==> config.mk <==
export PLATFORM = asap7
export DESIGN_NAME = bcd_counter_n
export DESIGN_NICKNAME = d
export VERILOG_FILES = /design/src/rtl/bcd_cnt_pkg.sv /design/src/rtl/bcd_digit.sv /design/src/rtl/bcd_counter_n.sv
export SDC_FILE = /design/constraint.sdc
export NUM_CORES = 1
export LEC_CHECK = 0
export BUFFER_PORTS_ARGS = -buffer_cell BUFx2_ASAP7_75t_R
export CAP_MARGIN = 25
export CORE_MARGIN = 2
export CORE_UTILIZATION = 23
export CORNER = WC
export DETAILED_ROUTE_END_ITERATION = 10
export GPL_TIMING_DRIVEN = 0
export REMOVE_ABC_BUFFERS = 1
export SLEW_MARGIN = 25
export SYNTH_ARGS = -nofsm -noshare
export SYNTH_HDL_FRONTEND = slang
export SYNTH_SLANG_ARGS = --single-unit
==> constraint.sdc <==
# times in ps, capacitances in fF
create_clock -name clk -period 475 [get_ports clk]
set_input_delay 47.5 -clock clk [delete_from_list [all_inputs] [get_ports clk]]
set_output_delay 47.5 -clock clk [all_outputs]
set_load 0.5 [all_outputs]
==> src/rtl/bcd_cnt_pkg.sv <==
// ============================================================================
// Module      : bcd_cnt_pkg
// Description : Shared BCD digit type, digit limits and the clamp helper.
// Revision    : 1.0 - initial release
// ============================================================================
`default_nettype none

package bcd_cnt_pkg;

  typedef logic [3:0] bcd_digit_t;

  localparam bcd_digit_t BCD_MAX = 4'd9;
  localparam bcd_digit_t BCD_MIN = 4'd0;

  function automatic bcd_digit_t bcd_clamp(input bcd_digit_t d);
    return (d > BCD_MAX) ? BCD_MAX : d;
  endfunction

endpackage

`default_nettype wire

==> src/rtl/bcd_digit.sv <==
// ============================================================================
// Module      : bcd_digit
// Description : One BCD decade with load, step and combinational carry/borrow.
// Revision    : 1.0 - initial release
// ============================================================================
`default_nettype none

module bcd_digit
  import bcd_cnt_pkg::*;
(
  input  logic       clk,
  input  logic       rst,
  input  logic       step,
  input  logic       dir,
  input  logic       load,
  input  bcd_digit_t load_digit,
  output bcd_digit_t digit,
  output logic       carry_out
);

  bcd_digit_t digit_d;
  bcd_digit_t digit_q;

  always_comb begin
    digit_d = digit_q;
    if (load) begin
      digit_d = bcd_clamp(load_digit);
    end else if (step) begin
      if (dir) begin
        digit_d = (digit_q == BCD_MIN) ? BCD_MAX : digit_q - 4'd1;
      end else begin
        digit_d = (digit_q == BCD_MAX) ? BCD_MIN : digit_q + 4'd1;
      end
    end
  end

  always_ff @(posedge clk) begin
    if (rst) begin
      digit_q <= BCD_MIN;
    end else begin
      digit_q <= digit_d;
    end
  end

  assign digit = digit_q;
  // Carry (up) or borrow (down): this decade rolls over on the current step.
  assign carry_out = step && (dir ? (digit_q == BCD_MIN) : (digit_q == BCD_MAX));

endmodule

`default_nettype wire

==> src/rtl/bcd_counter_n.sv <==
// ============================================================================
// Module      : bcd_counter_n
// Description : N-decade synchronous BCD counter with load, wrap/saturate and
//               optional down counting (enabled by BCD_CNT_DOWN_EN).
// Revision    : 1.0 - initial release
// ============================================================================
`default_nettype none

module bcd_counter_n
  import bcd_cnt_pkg::*;
#(
  parameter int DIGITS    = 3,
  parameter int WRAP_MODE = 1
) (
  input  logic                clk,
  input  logic                rst,
  input  logic                en,
  input  logic                load,
  input  logic [4*DIGITS-1:0] load_val,
`ifdef BCD_CNT_DOWN_EN
  input  logic                dir,
`endif
  output logic [4*DIGITS-1:0] q,
  output logic                at_limit,
  output logic                wrap,
  output logic                load_err
);

  logic              dir_w;
  logic [DIGITS-1:0] step;
  logic [DIGITS-1:0] carry;
  logic [DIGITS-1:0] at_term;
  logic              wrap_d;
  logic              wrap_q;
  logic              load_err_d;
  logic              load_err_q;

`ifdef BCD_CNT_DOWN_EN
  assign dir_w = dir;
`else
  assign dir_w = 1'b0;
`endif

  assign at_limit = &at_term;

  // Saturating builds block the first step at the terminal value.
  assign step[0] = en && !load && !((WRAP_MODE == 0) && at_limit);

  generate
    for (genvar k = 0; k < DIGITS; k++) begin : g_digit
      if (k > 0) begin : g_chain
        assign step[k] = carry[k-1];
      end

      bcd_digit u_digit (
        .clk        (clk),
        .rst        (rst),
        .step       (step[k]),
        .dir        (dir_w),
        .load       (load),
        .load_digit (load_val[4*k +: 4]),
        .digit      (q[4*k +: 4]),
        .carry_out  (carry[k])
      );

      assign at_term[k] = dir_w ? (q[4*k +: 4] == BCD_MIN) : (q[4*k +: 4] == BCD_MAX);
    end
  endgenerate

  always_comb begin
    wrap_d     = carry[DIGITS-1];
    load_err_d = 1'b0;
    for (int k = 0; k < DIGITS; k++) begin
      if (load_val[4*k +: 4] > BCD_MAX) begin
        load_err_d = load;
      end
    end
  end

  always_ff @(posedge clk) begin
    if (rst) begin
      wrap_q     <= 1'b0;
      load_err_q <= 1'b0;
    end else begin
      wrap_q     <= wrap_d;
      load_err_q <= load_err_d;
    end
  end

  assign wrap     = wrap_q;
  assign load_err = load_err_q;

endmodule

`default_nettype wire

==> impl_results.md, run 1 <==
* RSZ-0062 raised after global routing: no
* Core Region at about 60 µm²
* Placer congestion estimate at 0.507
* First-pass GRT wire length at approximately 570 µm
* Reg area at approximately 4.1 µm²
* H-tree level count at 1
* DR vias at 1,228
* Prevailing post-synth register cell: DFFHQNx1
* Synth area leader: DFFHQNx1
* Io pins at 31
* Tot GR Track Use at 3.12%
* Seq cells post-synth at 14
* Dpl ws at between 80 and 90 ps
* Sink Count at 14
* Hpwl dp at ~280 µm
* Antenna-violating nets left at 0
* Synth top area cells: DFFHQNx1 (28%), AO21x1 (6.1%), OA211x2 (5.7%)
* Hold Path Class: in -> reg
* Vias in the first global route at 1,152
* Die Width at 11.9 µm
* Ant. Diodes at 0
* Setup TNS Final at 0 ps
* Area delta synth->final at 22.6%
* Reg clk slew, reported paths at 46 ps
* Worst Path Max Fanout at 6
* Clock skew at 5.48 ps
* Sequential fraction of the synthesis area at 28.3%
* M3 Wirelength at 161 µm
* Largest net degree at the start of global routing at 17
* Final Cycle Share at 88.7%
* CP bufs+invs at 2
* Critical Path RT at between 400 and 500 ps
* PwrDens at ~3800 nW/µm²
* Via density at 5.96
* Fin crit period at 421 ps
* Avg Cell Area, Syn at 0.115 µm²
* M4 wire length at 37 µm
* Design area at about 18 µm²
* CP delay by family, top: simple AND/OR/NAND/NOR gates
* Drt wl/cell at approximately 1.7 µm
* Final setup vio count at 0
* Die H at 11.9 µm
* Leak Pwr at a little under 200 nW
* Critical Path End Type: primary output
* Maximum vdd drop at 0.861 mV
* Worst-Margin Slew at 163 ps
* Syn Inst Count at roughly 130
* Outcome: completed
* Starting Density at about a quarter
* Total gr overflow at 0
* Area share of the largest cell type after synthesis at approximately 28%
* Fraction of registers with async set/reset at 0%
* Drt first pass iters at 2
* Cell Chain, Critical Path: INVx2 > AND4x1 > AND5x1 > BUFx2
* CTS max path bufs at 2
* MaxCap Viol Count at 0
* Fmax at 2370 MHz
* Final setup margin at 53.8 ps
* Total CTS buffers at 3
* Share of layout cells above drive strength 1 at 46.0%
* M2 WL at ~130 µm
* DRC viols at 0
* Filler instances at 323
* Clock latency on the worst-skew pair at between 60 and 70 ps
* Placed cell area at 17.2 µm²
* DIE AREA at roughly 140 µm²
* Slew margin rel. at 49.0%
* Max Slew Vio Count at 0
* Num rows at 28
* Nets at around 170
* Critical path class: reg -> out
* Crit path largest cell delay at between 100 and 150 ps
* Count leader, synth: DFFHQNx1
* CTS root buf: BUFx2
* Final hold vios at 0
* Slowest-stage cell, CP: DFFHQNx1
* Most instantiated cells after synthesis: DFFHQNx1 (14), INVx1 (13), AO21x1 (10), OR3x1 (9)
* Post-CTS sizing at 0
* Cell area after synthesis at 14.4 µm²
* Worst EP arrival at 374 ps
* Port Buf Inserts at 30
* CTS tree: built
* Area of the multi-input gates at 8.41 µm²
* Synth warnings at 1
* DRT iter0 DRCs at 30
* Unique masters post-synth at 28
* Crit start category: flip-flop
* Routed WL at 360 µm
sequential cells by signal, summed over array words and instances, names as in the netlist:
register / flops
load_err: 1
wrap: 1
g_digit.u_digit.digit: 12
kinds of logic after synthesis:
family	share of synthesized area [%]
AND/OR/NAND/NOR	29.0
flip-flops	28.3
AO/OA/AOI/OAI	24.9
buffers and inverters	13.3
XOR/XNOR	4.45
layout make-up:
type	instances	share of cell area, %
timing repair buffer	31	12.8
sequential	14	23.1
clock buffer	4	1.90
inverter	19	5.28
tap	56	9.25
multi-input combinational	82	47.6
worst register-to-register path, stage delays in order, from the launching register on:
cell,delay (ps)
DFFHQNx1,118
INVx2,40
AND5x1,85
AND2x2,46
XNOR2x2,52
OA211x2,48
power by group:
part / internal (mW) / total [mW] / switching, mW
Clock: 0.00805 / 0.0180 / 0.00999
Combinational: 0.00969 / 0.0177 / 0.00788
Sequential: 0.0292 / 0.0316 / 0.00232
Total: 0.0470 / 0.0674 / 0.0202
layout by cell type, fill, tap and decap left out, types with 2 or more instances in the layout:
cell	count
BUFx2	34
AND3x1	8
NOR2x1	3
OA21x2	7
XNOR2x2	4
AO21x1	10
OR3x1	9
OR4x1	2
DFFHQNx1	14
AO32x1	3
AND2x2	5
OR4x2	2
AND5x1	2
INVx2	5
INVx1	13
NAND2x1	8
AOI21x1	3
AND4x1	3
OA211x2	7
metal layers:
layer  vias to the layer above  part of all wire [%]  track usage [%]
M1                         488                     -                -
M2                         648                    37             6.38
M3                          69                    45             5.87
M4                          23                    10             1.61
M5                           0                   8.1             1.42
M6                           0                     0                0
M7                           -                     0                0
what timing repair did:
item	4_1_cts	5_1_grt
hold endpoints to repair	1	0
setup buffers	0	0
hold buffers	1	0
through the flow:
step | instances | hold WS, ps | total power [mW] | util (%)
floorplan | 115 | 38.8 | 0.0442 | -
global placement | 201 | 75.9 | 0.0504 | 29.1
detailed placement | 201 | 76.3 | 0.0504 | 29.1
CTS | 206 | 15.5 | 0.0674 | 29.8
global route | 206 | 12.7 | 0.0696 | 29.8
finish | 206 | 13.8 | 0.0674 | 29.8
final timing paths:
kind              cells after the start                        start  slack [ps]                           to
setup reg to reg                      5  g_digit[0].u_digit.digit[0]          84  g_digit[2].u_digit.digit[0]
setup / recovery                      4  g_digit[1].u_digit.digit[0]          54                     at_limit
hold reg to reg                       2  g_digit[1].u_digit.digit[3]         125  g_digit[1].u_digit.digit[3]
hold / removal                        3                  load_val[1]          14  g_digit[0].u_digit.digit[1]
Power figures use the tool's default switching activity.
==> inputs of run 2 (changes only) <==
Settings changed: MAX_ROUTING_LAYER set to M5.
==> impl_results.md, run 2 (synthesis gave the netlist of run 1 again) <==
* Reg clk slew, reported paths at 46 ps
* Hpwl dp at 284 µm
* Net Sw Frac at roughly 30%
* Num rows at 28
* Placed cell area at 17.2 µm²
* Fin crit period at 421 ps
* Commonest non-fill, non-tap cells in the layout: BUFx2 (34), DFFHQNx1 (14), INVx1 (13)
* DRT iter0 DRCs at 22
* WP depth at 4
* Setup bufs post-CTS at 0
* Die H at 11.9 µm
* Worst Hold Launch: load_val[1]
* Clock latency on the worst-skew pair at about 65 ps
* Hold Path Class: in -> reg
* Sequential Power Share at 47.0%
* Area delta synth->final at 22.6%
* First-pass GRT wire length at 560 µm
* Via density at between 5 and 6
* Nets at about 170
* M2 WL at 128 µm
* Outcome: completed
* Total gr overflow at 0
* Drt wl/cell at 1.75 µm
* RSZ-0062 raised after global routing: no
* PwrDens at 3810 nW/µm²
* Switching power at 0.0201 mW
* CTS root buf: BUFx2
* Critical Path RT at between 400 and 500 ps
* M4 wire length at approximately 38 µm
* Largest register FFs at 12
* Comb pwr share at 26.4%
* Critical Path End Type: primary output
* Sink Count at 14
* MaxCap Viol Count at 0
* Starting Density at 24.3%
* H-tree level count at 1
* Ant. Diodes at 0
* Share of layout cells above drive strength 1 at roughly 46%
* Internal at 0.0470 mW
* Worst Path Max Fanout at 6
* Die Width at 11.9 µm
* Final setup vio count at 0
* Tot GR Track Use at 4.06%
* R2r endpoint: g_digit[2].u_digit.digit[0]
* Worst EP arrival at 373 ps
* Total CTS buffers at 3
* CTS max path bufs at 2
* Clock power share at 26.6%
* Cell Chain, Critical Path: INVx2 > AND4x1 > AND5x1 > BUFx2
* Drt first pass iters at 2
* Worst-Margin Slew at 165 ps
* Placer congestion estimate at 0.543
* Antenna-violating nets left at 0
* Reg2reg path depth at 5
* Core Region at about 59 µm²
* Top layer in use: M5
* Fmax at 2380 MHz
* Io pins at 31
* Crit Reg-Reg Startpoint: g_digit[0].u_digit.digit[0]
* DR vias at ~1,200
* Worst Hold Margin at 14.7 ps
* R2R Setup Slk at about 85 ps
* DRC viols at 0
* Final hold vios at 0
* Setup TNS Final at 0 ps
* Port Buf Inserts at 30
* Hold path cells at 3
* Final Cycle Share at 88.6%
* Hold Path Sink: g_digit[0].u_digit.digit[1]
* DIE AREA at roughly 140 µm²
* Max Slew Vio Count at 0
* Commonest non-fill, non-tap cell in the layout: BUFx2
* Maximum vdd drop at between 0.8 and 0.9 mV
* Slowest-stage cell, CP: DFFHQNx1
* Crit start category: flip-flop
* Slew margin rel. at 48.3%
* CP bufs+invs at 2
* CP delay by family, top: simple AND/OR/NAND/NOR gates
* Design area at ~18 µm²
* Critical path class: reg -> out
* CTS tree: built
* Clock skew at 5.49 ps
* Vias in the first global route at 1,164
* M3 Wirelength at 160 µm
* Largest net degree at the start of global routing at 17
* Leak Pwr at 199 nW
* Routed WL at 360 µm
* Final Core Density at between 20% and 30%
* Crit path largest cell delay at ~110 ps
* Power Total at 0.0672 mW
-- run 2: stage by stage --
stage | instances | setup slack, ps
after CTS | 206 | 49.7
after detailed placement | 201 | 87.0
after global placement | 201 | 87.1
after global routing | 206 | 36.0
after floorplan | 115 | 114
final | 206 | 54.1
-- run 2: power groups by stage --
| stage | combinational, mW | sequential, mW | clock, mW |
|---|---|---|---|
| final | 0.0178 | 0.0316 | 0.0179 |
| after global placement | 0.0177 | 0.0327 | 0 |
| after floorplan | 0.0119 | 0.0323 | 0 |
| after CTS | 0.0179 | 0.0316 | 0.0180 |
| after global routing | 0.0188 | 0.0318 | 0.0190 |
| after detailed placement | 0.0177 | 0.0327 | 0 |
-- run 2: per-layer routing --
layer / global-route usage, % / vias up
M7: - / -
M1: - / 488
M6: - / 0
M3: 5.89 / 65
M4: 1.67 / 21
M5: 1.59 / 0
M2: 6.15 / 631
-- run 2: what timing repair did --
item,CTS,global route
setup endpoints to repair,0,0
endpoints found under the hold margin,1,0
hold buffers,1,0
resized for setup,0,0
-- run 2: final cells by class --
class | instances | area [µm²]
well taps | 56 | 1.63
flip-flops and latches | 14 | 4.08
fillers | 323 | 41.5
clock buffers | 4 | 0.335
inverters | 19 | 0.933
repair buffers | 31 | 2.26
multi-input cells | 82 | 8.41
-- run 2: worst max-delay path by stage --
stage / startpoint / end / slack, ps
global route: g_digit[1].u_digit.digit[0] / at_limit / 36
CTS: g_digit[1].u_digit.digit[0] / at_limit / 50
global placement: load / g_digit[1].u_digit.digit[1] / 87
finish: g_digit[1].u_digit.digit[0] / at_limit / 54
detailed placement: load / g_digit[1].u_digit.digit[1] / 87
floorplan: g_digit[0].u_digit.digit[0] / g_digit[2].u_digit.digit[0] / 114
-- run 2: tightest hold or removal path, delay by kind of cell --
| kind | cells | cell delay [ps] |
|---|---|---|
| buffers and inverters | 1 | 25 |
| and+or+nand+nor | 1 | 18 |
| AOI/OAI and AO/OA | 1 | 15 |
==> inputs of run 3 (changes only) <==
Settings changed: BUFFER_PORTS_ARGS -buffer_cell BUFx2_ASAP7_75t_R to -buffer_cell BUFx4_ASAP7_75t_R.
==> impl_results.md, run 3 (synthesis gave the netlist of run 1 again) <==
* Dpl ws at between 90 and 100 ps
* H-tree level count at 1
* Crit start category: flip-flop
* Final Cycle Share at 91.0%
* PwrDens at between 3000 and 4000 nW/µm²
* Non-filler instance count after layout at just over 200
* Largest net degree at the start of global routing at 17
* Core Region at slightly below 60 µm²
* CTS root buf: BUFx2
* Comb pwr share at 28.7%
* Final hold vios at 0
* Reg clk slew, reported paths at 43 ps
* Clock skew at 4.39 ps
* Hold Path Class: in -> reg
* Setup TNS Final at 0 ps
* Num rows at 28
* DRT iter0 DRCs at 38
* Ant. Diodes at 0
* Slowest-stage cell, CP: DFFHQNx1
* Via density at 5.89
* Final Core Density at 31.3%
* Clock power share at 25.4%
* Critical Path End Type: primary output
* Placer congestion estimate at between 0.5 and 0.6
* Crit Reg-Reg Startpoint: g_digit[0].u_digit.digit[0]
* CTS max path bufs at 2
* Design area at 18.5 µm²
* Final setup margin at roughly 43 ps
* Final setup vio count at 0
* Routed WL at around 360 µm
* M4 wire length at about 35 µm
* Crit path from: g_digit[1].u_digit.digit[0]
* Antenna-violating nets left at 0
* Outcome: completed
* Sequential Power Share at 45.8%
* Drt first pass iters at 2
* Area delta synth->final at 28.6%
* Critical Path RT at roughly 430 ps
* R2R Setup Slk at between 90 and 100 ps
* Hold buffers post-CTS at 0
* Hpwl dp at 285 µm
* Power Total at around 0.069 mW
* Tot GR Track Use at 4.15%
* Top layer in use: M5
* First-pass GRT wire length at 565 µm
* Placed cell area at around 18 µm²
* DIE AREA at 142 µm²
* Commonest non-fill, non-tap cells in the layout: BUFx4 (30), DFFHQNx1 (14), INVx1 (13)
* Port Buf Inserts at 30
* Io pins at 31
* Worst EP arrival at 385 ps
* CP Capture Point: at_limit
* Commonest non-fill, non-tap cell in the layout: BUFx4
* Max Slew Vio Count at 0
* Setup bufs post-CTS at 0
* Vias in the first global route at roughly 1,200
* Net Sw Frac at 28.6%
* Share of layout cells above drive strength 1 at 46.0%
* CTS tree: built
* MaxCap Viol Count at 0
* Worst Path Max Fanout at 6
* R2r endpoint: g_digit[2].u_digit.digit[0]
* Total CTS buffers at 3
* Reg area at 4.08 µm²
* RSZ-0062 raised after global routing: no
* Die Width at 11.9 µm
* DR vias at approximately 1,200
* Crit path largest cell delay at 107 ps
* Drt wl/cell at 1.75 µm
* Fin crit period at 432 ps
* Cell count after placement at 201
* Worst Hold Margin at 25.0 ps
* Maximum vdd drop at 0.856 mV
* Starting Density at 24.3%
* Post-CTS sizing at 0
* Largest register FFs at 12
* Internal at 0.0489 mW
* Cell Chain, Critical Path: INVx2 > AND4x1 > AND5x1 > BUFx4
* Worst-Margin Slew at 170 ps
* Area of the multi-input gates at around 8.4 µm²
* Sink Count at 14
* Fmax at 2310 MHz
* DRC viols at 0
* Die H at 11.9 µm
* Total gr overflow at 0
* Clock latency on the worst-skew pair at 64 ps
* Slew margin rel. at 47.0%
* Nets at approximately 170
* Filler instances at 318
* Reg2reg path depth at 5
* M3 Wirelength at 167 µm
* Critical path class: reg -> out
* M2 WL at 132 µm
* Leak Pwr at ~230 nW
* Switching power at a little under 0.02 mW
run 3: cell types whose count changed in the layout (fill, tap and decap cells not counted):
cell,change
BUFx2,-30
BUFx4,+30
run 3: layout make-up:
| cell class | count | area share (%) |
|---|---|---|
| Tap cell | 56 | 8.81 |
| Timing Repair Buffer | 31 | 16.9 |
| Clock buffer | 4 | 1.81 |
| Multi-Input combinational cell | 82 | 45.4 |
| Inverter | 19 | 5.04 |
| Sequential cell | 14 | 22.0 |
run 3: worst min path at each step:
stage / to / cells past startpoint / startpoint / slack (ps)
finish: g_digit[0].u_digit.digit[1] / 3 / rst / 25
global route: g_digit[0].u_digit.digit[1] / 3 / rst / 20
CTS: g_digit[0].u_digit.digit[1] / 2 / rst / 0.2
detailed placement: g_digit[0].u_digit.digit[1] / 2 / rst / 79
global placement: g_digit[0].u_digit.digit[1] / 2 / rst / 79
floorplan: g_digit[0].u_digit.digit[1] / 1 / rst / 39
run 3: layer usage:
metal / track usage [%] / vias up
M1: - / 488
M2: 6.49 / 632
M3: 6.04 / 73
M4: 1.98 / 21
M5: 1.06 / 0
M6: - / 0
M7: - / -
run 3: worst max-delay path: cells and delay by family (launching register included):
| kind | cells | cell delay (ps) |
|---|---|---|
| buffers and inverters | 2 | 78 |
| DFF | 1 | 107 |
| and+or+nand+nor | 2 | 135 |
run 3: power by group through the flow:
stage | registers [mW] | logic (mW) | clock network, mW
final | 0.0316 | 0.0198 | 0.0175
after global routing | 0.0317 | 0.0210 | 0.0189
after CTS | 0.0315 | 0.0199 | 0.0180
after detailed placement | 0.0326 | 0.0198 | 0
after global placement | 0.0327 | 0.0198 | 0
after floorplan | 0.0323 | 0.0119 | 0
